<file path="src/rtl/mips_pkg.sv">
// Types and defaults shared by the instruction transmitter and receiver.
package mips_pkg;

  // Receiver control states; the encoding is fixed so that both ends agree.
  typedef enum logic [1:0] {
    IDLE = 2'd0,
    RECV = 2'd1,
    DONE = 2'd2,
    ERR  = 2'd3
  } rx_state_t;

  // Word width and buffer depth used on both sides of the link.
  localparam int IWIDTH_DEF = 32;
  localparam int DEPTH_DEF  = 7;

endpackage

</file>
<file path="src/rtl/instr_buffer.sv">
// Local instruction store: DEPTH x IWIDTH registers, cleared on reset,
// one write port and a registered read port returning 0 out of range.
module instr_buffer #(
  parameter int IWIDTH = 32,
  parameter int DEPTH  = 7,
  parameter int AWIDTH = (DEPTH > 1) ? $clog2(DEPTH) : 1
) (
  input  logic              clk,
  input  logic              rst,
  input  logic              wr_en,
  input  logic [AWIDTH-1:0] wr_addr,
  input  logic [IWIDTH-1:0] wr_data,
  input  logic [AWIDTH-1:0] rd_addr,
  output logic [IWIDTH-1:0] rd_data
);

  logic [IWIDTH-1:0] mem [DEPTH];

  // Storage array: wiped on reset so no previous load survives it.
  always_ff @(posedge clk or posedge rst) begin
    if (rst) begin
      for (int i = 0; i < DEPTH; i++) begin
        mem[i] <= '0;
      end
    end else if (wr_en) begin
      mem[wr_addr] <= wr_data;
    end
  end

  // Read register: samples the pre-write contents, so a same-cycle
  // write and read of one address returns the old word.
  always_ff @(posedge clk or posedge rst) begin
    if (rst) begin
      rd_data <= '0;
    end else if (32'(rd_addr) < DEPTH) begin
      rd_data <= mem[rd_addr];
    end else begin
      rd_data <= '0;
    end
  end

endmodule

</file>
<file path="src/rtl/receive.sv">
// Instruction-stream receiver: requests words from the transmitter,
// stores each acknowledged word, and exposes the buffer to fetch.
module receive
  import mips_pkg::*;
#(
  parameter int IWIDTH = IWIDTH_DEF,
  parameter int DEPTH  = DEPTH_DEF,
  parameter int AWIDTH = (DEPTH > 1) ? $clog2(DEPTH) : 1,
  parameter int CWIDTH = $clog2(DEPTH + 1)
) (
  input  logic              r_clk,
  input  logic              r_rst,
  input  logic              r_i_start,
  input  logic [IWIDTH-1:0] r_i_instr,
  input  logic              r_i_ack,
  input  logic              r_i_last,
  output logic              r_o_syn,
  input  logic [AWIDTH-1:0] r_i_rd_addr,
  output logic [IWIDTH-1:0] r_o_rd_data,
  output logic [CWIDTH-1:0] r_o_count,
  output logic              r_o_done,
  output logic              r_o_err
);

  rx_state_t         state_q;
  // The stored-word count doubles as the write pointer: both restart at
  // zero together and advance on exactly the same accepted words.
  logic [CWIDTH-1:0] count_q;
  logic              full;
  logic              wr_en;

  assign full  = (32'(count_q) >= DEPTH);
  assign wr_en = (state_q == RECV) && r_i_ack && !full;

  // Load control: start/restart, per-word accept, completion and overflow.
  always_ff @(posedge r_clk or posedge r_rst) begin
    if (r_rst) begin
      state_q <= IDLE;
      count_q <= '0;
    end else begin
      case (state_q)
        RECV: begin
          if (r_i_ack) begin
            if (!full) begin
              count_q <= count_q + CWIDTH'(1);
              if (r_i_last) begin
                state_q <= DONE;
              end
            end else begin
              state_q <= ERR;
            end
          end
        end
        default: begin
          // IDLE, DONE and ERR all begin a fresh load the same way.
          if (r_i_start) begin
            count_q <= '0;
            state_q <= RECV;
          end
        end
      endcase
    end
  end

  assign r_o_syn   = (state_q == RECV);
  assign r_o_done  = (state_q == DONE);
  assign r_o_err   = (state_q == ERR);
  assign r_o_count = count_q;

  instr_buffer #(
    .IWIDTH (IWIDTH),
    .DEPTH  (DEPTH),
    .AWIDTH (AWIDTH)
  ) u_buf (
    .clk     (r_clk),
    .rst     (r_rst),
    .wr_en   (wr_en),
    .wr_addr (count_q[AWIDTH-1:0]),
    .wr_data (r_i_instr),
    .rd_addr (r_i_rd_addr),
    .rd_data (r_o_rd_data)
  );

endmodule

</file>
<file path="config.mk">
export PLATFORM = ihp-sg13g2
export DESIGN_NAME = receive
export DESIGN_NICKNAME = d
export VERILOG_FILES = /design/src/rtl/mips_pkg.sv /design/src/rtl/instr_buffer.sv /design/src/rtl/receive.sv
export SDC_FILE = /design/constraint.sdc
export NUM_CORES = 1
export LEC_CHECK = 0
export BUFFER_PORTS_ARGS = -buffer_cell sg13g2_buf_1
export CORE_MARGIN = 25
export CORE_UTILIZATION = 50
export DETAILED_ROUTE_END_ITERATION = 8
export PLACE_DENSITY_LB_ADDON = 0.1
export REMOVE_ABC_BUFFERS = 1
export SKIP_LAST_GASP = 1
export SYNTH_ARGS = -nofsm -noshare
export SYNTH_HDL_FRONTEND = slang
export SYNTH_SLANG_ARGS = --single-unit
export TNS_END_PERCENT = 100
</file>
<file path="constraint.sdc">
create_clock -name r_clk -period 8.95 [get_ports r_clk]
set_clock_uncertainty 0.05 [all_clocks]
set_input_delay 1.3425 -clock r_clk [delete_from_list [all_inputs] [get_ports r_clk]]
set_output_delay 1.3425 -clock r_clk [all_outputs]
set_load 0.03 [all_outputs]
</file>
# Word level (Yosys, flattened, before mapping)
# Cells that the tools add are included.
# word_totals
wordCells,47
regBits,261
out_inout_bits,38
inputBits,40
# op_classes
add_sub_neg,1
n_lt_le_gt_ge,5
n_mux,16
n_reduce_logical,7
bitwise_logic,2
eq_ne,6
# ops
op,count
bitwise mux 224 bit,1
two-way mux 32 bit,4
binary-select mux 32 bit (select 3 bit),1
demux 32 bit (select 3 bit),1
two-way mux 3 bit,4
two-way mux 2 bit,5
"greater-or-equal comparator 4 bit, second input constant",2
NOT 3 -> 4 bit,2
AND reduction 3 bit,2
"equality test 2 bit, second input constant",2
"less-than comparator 4 x 1 -> 1 bit, second input constant",1
"!= test 2 bit, second input constant",2
"adder 3 x 1 -> 3 bit, second input constant",1
"greater-or-equal comparator 3 bit, second input constant",1
logical AND 1 bit,3
"less-than comparator 3 bit, second input constant",1
"!= test 3 x 2 -> 1 bit, second input constant",1
"equality test 2 x 1 -> 1 bit, second input constant",1
nonzero test 2 bit,1
zero test 1 bit,1

# Logic depth before layout (Yosys ltp)
# Gate-level depths: netlist (run 1).
# logic_depth
word_depth,6
depth_mapped,6
ltp_nobuf,3

# Modules after synthesis
# A second synthesis (run 1) with hierarchy kept.
# unflattened
hier_cells,844
area_unflattened_um2,21198.2
# by_module_without_submodules
mod,seq_area_each_um2,instances,cells_per_inst,area_each_um2
instr_buffer,12541.1,1,812,20702.9
receive,244.9,1,32,495.3

# Worst setup path after synthesis (run 1)
# No wires, ideal clock.
# synth_timing
path_type,input-to-reg
from,input r_i_ack
to,register u_buf.mem[192] (netlist name)
setup_time_ns,0.122
slack_ns,6.641
t_arrival_ns,2.137
n_path_buf,2
path_stages,5
required_time_ns,8.778
cell_sequence,nand3b_1 buf_4 nor4_2 buf_8 mux2_1
# synth_between
elab_chain_cells,2
# synth_lines
item,line_no,rtl
from (decl),receive.sv:15,"input logic r_i_ack,"
logical AND 1 bit (2 in a row),receive.sv:33,assign wr_en = (state_q == RECV) && r_i_ack && !full;
"to (signal, indexed assignment)",instr_buffer.sv:26,mem[wr_addr] <= wr_data;
to (decl),instr_buffer.sv:17,logic [IWIDTH-1:0] mem [DEPTH];
# No other way between the ends.
# A chain may end at the register's enable or synchronous reset.

# Worst setup path after layout (run 1)
# layout_timing
from,input r_i_ack
to,register u_buf.mem[50] (netlist name)
# Same word-level chain as after synthesis.

==> run summary, run 1 <==
status -> finished, final reports clean
Total GRT Usage -> 0.0792
chip height -> 254 microns
CP arrival -> 3.41 ns
post-synthesis cell count -> 840
hold_buf cts -> 0
post-detail-place hpwl -> 27200 microns
Synth Register Bits -> 261
antenna violations before repair -> 0
core region area -> 40700 sq um
FILL cells -> 1950
Critical Path End Type -> register
Tcrit/Tclk final -> 0.366
share of post-route cells with drive strength above 1 -> 0.0571
placed insts -> 949
RSZ-0062 raised after global routing -> no
final wirelength -> 38600 microns
RePlAce Congestion -> 0.503
most common cell after layout, fill and taps aside -> dfrbpq_1
I/O Pins -> 78
cell area after layout -> 23400 sq um
crit path max fanout -> 8
Max stage delay on crit path -> 0.38 ns
WL/cell -> 38.6 microns
Clock Sinks -> 261
placed instance area -> 21400 sq um
# nets final -> 1033
count of final setup violators -> 0
Slew @ Worst Pin -> 0.447 ns
maximum VDD drop -> 3.10 mV
Setup WS post-layout -> 5.67 ns
TNS Setup -> 0 ns
Skew-Pair Late Insertion Delay -> 0.30 ns
Yosys cell types -> 23
die area -> 64300 sq um
DP Worst Slack -> 5.32 ns
Seq. cell area -> 12800 sq um
vias in the first global route -> 8029
Setup Crit Path Kind -> input port to register
most frequent cells in the layout -> dfrbpq_1 (261), mux2_1 (256), buf_1 (202), nand2b_1 (68), o21ai_1 (66)
multi-input logic area -> 7090 sq um
worst hold slack -> 0.264 ns
max-slew violations -> 0
first-pass GRT wire length -> 59500 microns
TritonCTS clock tree -> built
crit path cell chain -> buf_1 -> nand3b_1 -> nor3_2 -> buf_1 -> buf_1 -> buf_1 -> buf_1 -> mux2_1
Worst-path clk slew -> 0.03 ns
Die X -> 254 microns
Post-Layout Cell Count -> 999
area grow syn2layout -> 13.0%
Rows -> 53
fin crit period -> 3.28 ns
vias per std cell -> 7.16
Initial Util -> 0.510
worst relative slew slack -> 0.822
CP max-delay cell -> nand3b_1
CTS Buf Count -> 42
Mean Syn Cell Area -> 24.7 sq um
Worst Setup Start Kind -> input port
pin count of the biggest net entering global routing -> 9
DR vias -> 7148
GRT overflow -> 0
Crit path top cell by count -> buf_1
PwrDens -> 182 nW/um^2
buffers added on ports -> 77
total power -> 4.27 mW
drt first pass iters -> 4
pins over their fanout limit -> 0
Hold Crit Class -> register to register
CTS-repair resized insts -> 0
Tap Count -> 0
Clock Tree Buf Depth -> 3
DRC errors left -> 0
Max-cap violations -> 0
LEAKAGE -> 1260 nW
Root Driver -> buf_8
sequential share of the synthesized area -> 0.617
1st-iter DRT viols -> 327
WP data required -> 9.08 ns
postcts setup bufs -> 0
Post-DRT Antenna Nets -> 0
htree depth -> 3
Final Util -> 0.576
Fin. Hold Viols -> 0
Fmax -> 0.305 GHz
Ys Warns -> 1
Post-Syn Area -> 20700 sq um
diode count -> 0
## logic make-up (layout without fill, tap and decap cells)
logic type | Yosys count | in the layout | synth area share
flops | 261 | 261 | 0.617
mux | 256 | 256 | 0.224
compound gates | 133 | 133 | 0.0752
buf+inv | 99 | 258 | 0.0414
simple gates | 91 | 91 | 0.0429
## path summary, 6_finish.rpt
path                                      from  slack, ns             end  cells after the start
worst max-delay path                   r_i_ack       5.67   u_buf.mem[50]                      8
max in group asynchronous                r_rst       6.60   u_buf.mem[13]                      6
min in group asynchronous                r_rst       1.25   u_buf.mem[93]                      2
worst min register to register  u_buf.mem[108]       0.26  u_buf.mem[108]                      1
worst min-delay path            u_buf.mem[108]       0.26  u_buf.mem[108]                      1
worst max register to register      state_q[0]       6.57   u_buf.mem[50]                      7
## Yosys cell counts
master	number	area (sq um)
nor2b_1	5	45.4
nand4_1	1	10.9
and2_1	3	27.2
nand3_1	1	9.07
nand2b_1	68	617
nor2_1	3	21.8
inv_1	5	27.2
inv_2	1	7.26
nor3_2	4	65.3
buf_8	6	142
nand3b_1	1	12.7
buf_1	62	450
a21oi_1	2	18.1
and4_1	1	14.5
and3_1	1	12.7
buf_4	1	14.5
buf_2	24	218
nor4_2	2	43.5
a221oi_1	65	943
dfrbpq_1	261	12800
mux2_1	256	4640
nor3_1	1	9.07
o21ai_1	66	599
## registers in the layout (all words and copies together), names as in the netlist
signal	cells
u_buf.rd_data	32
u_buf.mem	224
state_q	2
r_o_count	3
## worst max-delay path, delay by kind of cell
| family | cells | cell delay, ns |
|---|---|---|
| and+or+nand+nor | 2 | 0.74 |
| muxes | 1 | 0.21 |
| buffers and inverters | 5 | 1.12 |
## power by group
part	switching (mW)	internal, mW
registers	0.178	2.32
logic	0.279	0.418
clock network	0.352	0.728
total	0.808	3.46
## final cells by class
cell class,instances,share of cell area
flip-flops and latches,261,0.546
multi-input cells,480,0.303
inverters,6,0.00147
repair buffers,202,0.0626
clock buffers,50,0.0875
## per-layer routing
layer	GRT usage	wire, microns
Metal2	0.193	20300
Metal3	0.130	17800
Metal4	0.000268	458
Metal5	0	7
(Power assumes the default switching activity.)
==> run 2: changes to the inputs <==
==> constraint.sdc (replaced) <==
create_clock -name r_clk -period 2.9 [get_ports r_clk]
set_clock_uncertainty 0.05 [all_clocks]
set_input_delay 0.435 -clock r_clk [delete_from_list [all_inputs] [get_ports r_clk]]
set_output_delay 0.435 -clock r_clk [all_outputs]
set_load 0.03 [all_outputs]
==> run 2 against run 1 <==
Non-clock buffer count rose by 5. Highest routed layer is now Metal4. First-iteration DRC count grew 17%. Largest power group unchanged. Total power increased to 3.1 times the previous value. Largest cell class unchanged.
==> run summary, run 2 (synthesis results as in run 1) <==
area grow syn2layout -> 13.3%
buffers added on ports -> 77 (unchanged)
# nets final -> 1038 (+0.48%)
Worst Setup Start Kind -> register
I/O Pins -> 78 (unchanged)
Total GRT Usage -> 0.0789 (-0.000384)
Fin. Hold Viols -> 0 (unchanged)
vias per std cell -> 7.16 (about the same)
hold_buf cts -> 0 (unchanged)
final wirelength -> 38500 microns (-0.20%)
Skew-Pair Late Insertion Delay -> 0.31 ns (about the same)
Setup Crit Path Kind -> register to register
DR vias -> 7189 (+0.57%)
most common cell after layout, fill and taps aside -> dfrbpq_1
FILL cells -> 1949 (-0.051%)
max-slew violations -> 0 (unchanged)
Tap Count -> 0 (unchanged)
chip height -> 254 microns (unchanged)
crit path capture -> u_buf.mem[198]
Clock Sinks -> 261 (unchanged)
Worst-path clk slew -> 0.02 ns (about the same)
Register-to-Register Path Depth -> 4 (-3)
Reg with most FFs -> u_buf.mem
most frequent cells in the layout -> dfrbpq_1 (261), mux2_1 (256), buf_1 (193), nand2b_1 (68), o21ai_1 (66)
fin crit period -> 1.89 ns
CTS Buf Count -> 42 (unchanged)
CTS-repair resized insts -> 0 (unchanged)
cell area after layout -> 23500 sq um (+0.31%)
CP top delay family -> simple AND/OR/NAND/NOR gates
maximum VDD drop -> 5.17 mV (+67%)
Tcrit/Tclk final -> 0.651
placed instance area -> 21500 sq um (+0.34%)
worst hold slack -> 0.263 ns (-0.000474 ns)
htree depth -> 3 (unchanged)
Max-cap violations -> 0 (unchanged)
WP data required -> 3.03 ns (-6.05 ns)
CP max-delay cell -> nor4_2
postcts setup bufs -> 0 (unchanged)
DP Worst Slack -> 0.701 ns (-4.62 ns)
share of post-route cells with drive strength above 1 -> 0.0707 (+0.0137)
DRC errors left -> 0 (unchanged)
WL/cell -> 38.3 microns (-0.69%)
count of final setup violators -> 0 (unchanged)
Rows -> 53 (unchanged)
Fmax -> 0.530 GHz
GRT overflow -> 0 (unchanged)
crit path max fanout -> 8 (unchanged)
reg-to-reg critical path endpoint -> u_buf.mem[198]
total power -> 13.2 mW (+210%)
antenna violations before repair -> 0 (unchanged)
1st-iter DRT viols -> 384 (+17%)
status -> finished, final reports clean
pin count of the biggest net entering global routing -> 9 (unchanged)
reg2reg setup slack -> 1.01 ns (-5.56 ns)
crit path cell chain -> nand3b_1 -> nor4_2 -> buf_1 -> mux2_1
PwrDens -> 562 nW/um^2 (+210%)
number of cells on the critical path -> 4 (-4)
Critical Path End Type -> register
TNS Setup -> 0 ns (unchanged)
Post-DRT Antenna Nets -> 0 (unchanged)
Clock Tree Buf Depth -> 3 (unchanged)
RePlAce Congestion -> 0.498 (-1.2%)
vias in the first global route -> 7762 (-3.3%)
diode count -> 0 (unchanged)
Hold Crit Class -> register to register
drt first pass iters -> 4 (unchanged)
Max stage delay on crit path -> 0.43 ns (+0.05 ns)
TritonCTS clock tree -> built
Setup WS post-layout -> 1.01 ns (-4.66 ns)
Worst Path Buf+Inv -> 1 (-4)
number of flip-flops in the largest register -> 224 (unchanged)
Root Driver -> buf_8
CP arrival -> 2.02 ns (-1.39 ns)
CP Launch Point -> state_q[0]
Slew @ Worst Pin -> 0.517 ns (+0.0700 ns)
RSZ-0062 raised after global routing -> no
post-detail-place hpwl -> 27800 microns (+2.0%)
pins over their fanout limit -> 0 (unchanged)
LEAKAGE -> 1260 nW (about the same)
Initial Util -> 0.510 (unchanged)
core region area -> 40700 sq um (unchanged)
Die X -> 254 microns (unchanged)
FF-to-FF Start -> state_q[0]
die area -> 64300 sq um (unchanged)
worst relative slew slack -> 0.794 (-0.0279)
first-pass GRT wire length -> 59100 microns (-0.71%)
run 2: cell count changes in the layout (fill, tap and decap cells not counted), sizes merged:
cell / before / now
buf: 252 / 257
run 2: worst min-delay path by stage:
stage	slack [ns]	depth (start not counted)	end	start
3_5_place_dp	0.26	1	u_buf.mem[127]	u_buf.mem[127]
2_1_floorplan	0.25	1	u_buf.mem[100]	u_buf.mem[100]
3_3_place_gp	0.26	1	u_buf.mem[123]	u_buf.mem[123]
6_report	0.26	1	u_buf.mem[187]	u_buf.mem[187]
5_1_grt	0.26	2	r_o_count[2]	r_i_start
4_1_cts	0.25	2	r_o_count[2]	r_i_start
run 2: routing by layer:
| layer | wire, microns | track usage |
|---|---|---|
| Metal5 | 0 | 0 |
| Metal3 | 17700 | 0.129 |
| Metal2 | 19900 | 0.193 |
| Metal4 | 879 | 0.000602 |
run 2: stage by stage:
step	instances	utilization
2_1_floorplan	747	-
3_3_place_gp	954	0.527
3_5_place_dp	954	0.527
4_1_cts	1004	0.578
5_1_grt	1004	0.578
6_report	1004	0.578
run 2: where the power goes:
group	switching [mW]	internal, mW	total (mW)
clock	1.08	2.25	3.33
sequential	0.556	7.15	7.71
combinational	0.861	1.30	2.16
total	2.50	10.7	13.2
run 2: cell type report:
type	count	area, sq um	area share
multi-input cells	480	7090	0.302
clock buffers	50	2050	0.0872
repair buffers	207	1540	0.0655
inverters	6	34.5	0.00147
flip-flops and latches	261	12800	0.544
==> run 3: changes to the inputs <==
==> constraint.sdc (replaced) <==
create_clock -name r_clk -period 1.8 [get_ports r_clk]
set_clock_uncertainty 0.05 [all_clocks]
set_input_delay 0.27 -clock r_clk [delete_from_list [all_inputs] [get_ports r_clk]]
set_output_delay 0.27 -clock r_clk [all_outputs]
set_load 0.03 [all_outputs]
==> run 3 against run 2 <==
Hold slack lost 0.14 ns. Die area unchanged. Total power is 62% higher. Critical path depth increased by 1. Sequential share of layout area shrank 0.83 points. Largest power group unchanged.
==> run summary, run 3 (synthesis results as in run 1) <==
GRT Metal3 Usage -> 0.129 (unchanged)
TritonCTS clock tree -> built
Reg with most FFs -> u_buf.mem
CP arrival -> 1.59 ns (-0.43 ns)
GRT overflow -> 0 (unchanged)
# nets final -> 1059 (+2.0%)
RePlAce Congestion -> 0.501 (+0.72%)
Clock Sinks -> 261 (unchanged)
Post-DRT Antenna Nets -> 0 (unchanged)
count of final setup violators -> 0 (unchanged)
Root Driver -> buf_8
Fin. Hold Viols -> 0 (unchanged)
reg-to-reg critical path endpoint -> u_buf.mem[179]
most frequent cells in the layout -> dfrbpq_1 (261), mux2_1 (256), buf_1 (176), nand2b_1 (68), o21ai_1 (66)
Worst Setup Start Kind -> register
chip height -> 254 microns (unchanged)
1st-iter DRT viols -> 384 (unchanged)
Hold Crit Class -> input port to register
pin count of the biggest net entering global routing -> 9 (unchanged)
Total GRT Usage -> 0.0800 (+0.00112)
placed instance area -> 21800 sq um (+1.7%)
diode count -> 0 (unchanged)
reg2reg setup slack -> 0.34 ns (-0.67 ns)
Setup Crit Path Kind -> register to register
WL/cell -> 38.0 microns (-0.96%)
DR vias -> 7170 (-0.26%)
vias per std cell -> 7.00 (-2.3%)
final wirelength -> 38900 microns (+1.1%)
postcts setup bufs -> 0 (unchanged)
Skew-Pair Late Insertion Delay -> 0.31 ns (about the same)
Tap Count -> 0 (unchanged)
cell area after layout -> 23900 sq um (+1.6%)
CTS-repair resized insts -> 0 (unchanged)
Rows -> 53 (unchanged)
placed insts -> 975 (+2.2%)
core region area -> 40700 sq um (unchanged)
Final Util -> 0.587 (+0.00897)
hold_buf cts -> 0 (unchanged)
GRT Max-Usage Layer -> Metal2
DRC errors left -> 0 (unchanged)
drt first pass iters -> 4 (unchanged)
first-pass GRT wire length -> 60000 microns (+1.5%)
RSZ-0062 raised after global routing -> no
Slew @ Worst Pin -> 0.315 ns (-0.202 ns)
FF-to-FF Start -> state_q[0]
maximum VDD drop -> 12.4 mV (+140%)
CTS Buf Count -> 42 (unchanged)
die area -> 64300 sq um (unchanged)
Worst-path clk slew -> 0.02 ns (about the same)
most common cell after layout, fill and taps aside -> dfrbpq_1
pins over their fanout limit -> 0 (unchanged)
status -> finished, final reports clean
Register-to-Register Path Depth -> 5 (+1)
LEAKAGE -> 1250 nW (-1.0%)
Hold EP -> r_o_count[2]
WP data required -> 1.93 ns (-1.10 ns)
Min-Delay Startpoint -> r_i_start
Initial Util -> 0.510 (unchanged)
Hold Crit Depth -> 2 (+1)
Max-cap violations -> 0 (unchanged)
Clock Tree Buf Depth -> 3 (unchanged)
fin crit period -> 1.46 ns (-0.431 ns)
Die X -> 254 microns (unchanged)
post-detail-place hpwl -> 28300 microns (+2.0%)
worst relative slew slack -> 0.874 (+0.0804)
crit path max fanout -> 8 (unchanged)
max-slew violations -> 0 (unchanged)
PwrDens -> 894 nW/um^2 (+59%)
Metal2 Use GR -> 0.197 (+0.00475)
Tcrit/Tclk final -> 0.809 (+0.158)
Global Route Metal4 Usage -> 0.000936 (+0.000334)
share of post-route cells with drive strength above 1 -> 0.106 (+0.0356)
Fmax -> 0.687 GHz (+30%)
vias in the first global route -> 7900 (+1.8%)
number of flip-flops in the largest register -> 224 (unchanged)
I/O Pins -> 78 (unchanged)
buffers added on ports -> 77 (unchanged)
Post-Layout Cell Count -> 1025 (+2.1%)
Critical Path End Type -> register
antenna violations before repair -> 0 (unchanged)
htree depth -> 3 (unchanged)
area grow syn2layout -> 15.1%
## run 3: worst max path at each step
stage	startpoint	end	slack (ns)
2_1_floorplan	r_rst	r_o_count[0]	-3.14
3_3_place_gp	r_i_ack	u_buf.mem[179]	0.26
3_5_place_dp	r_i_ack	u_buf.mem[185]	0.20
4_1_cts	state_q[0]	u_buf.mem[179]	0.33
5_1_grt	state_q[1]	u_buf.mem[162]	0.24
6_report	state_q[0]	u_buf.mem[179]	0.34
## run 3: report_power, final
group          internal (mW)  switching, mW
logic                   2.14           1.41
registers               11.5          0.896
clock network           3.62           1.74
## run 3: layout make-up
type,count,area (sq um)
Fill cell,1921,16800
Inverter,6,34.5
Clock buffer,50,2050
Timing Repair Buffer,228,1900
Sequential cell,261,12800
Multi-Input combinational cell,480,7090
## run 3: metrics by stage
step           total power, mW  hold WS [ns]  setup slack, ns  setup TNS, ns
6_report                  21.3         0.127            0.343              0
5_1_grt                   22.1         0.103            0.237              0
4_1_cts                   21.4        0.0987            0.331              0
3_5_place_dp              16.0         0.259            0.196              0
3_3_place_gp              15.8         0.256            0.259              0
2_1_floorplan             15.1         0.247            -3.14        -862.04
## run 3: critical path: stages (launching register included)
cell and delay, ns:
dfrbpq_1 0.22, nand3b_1 0.11, buf_1 0.19, nor3_2 0.21, buf_1 0.32, mux2_1 0.23
## run 3: metal layers
layer   part of all wire  wire (microns)
Metal5           0.00010               4
Metal4             0.015             568
Metal2              0.54           20900
Metal3              0.45           17400
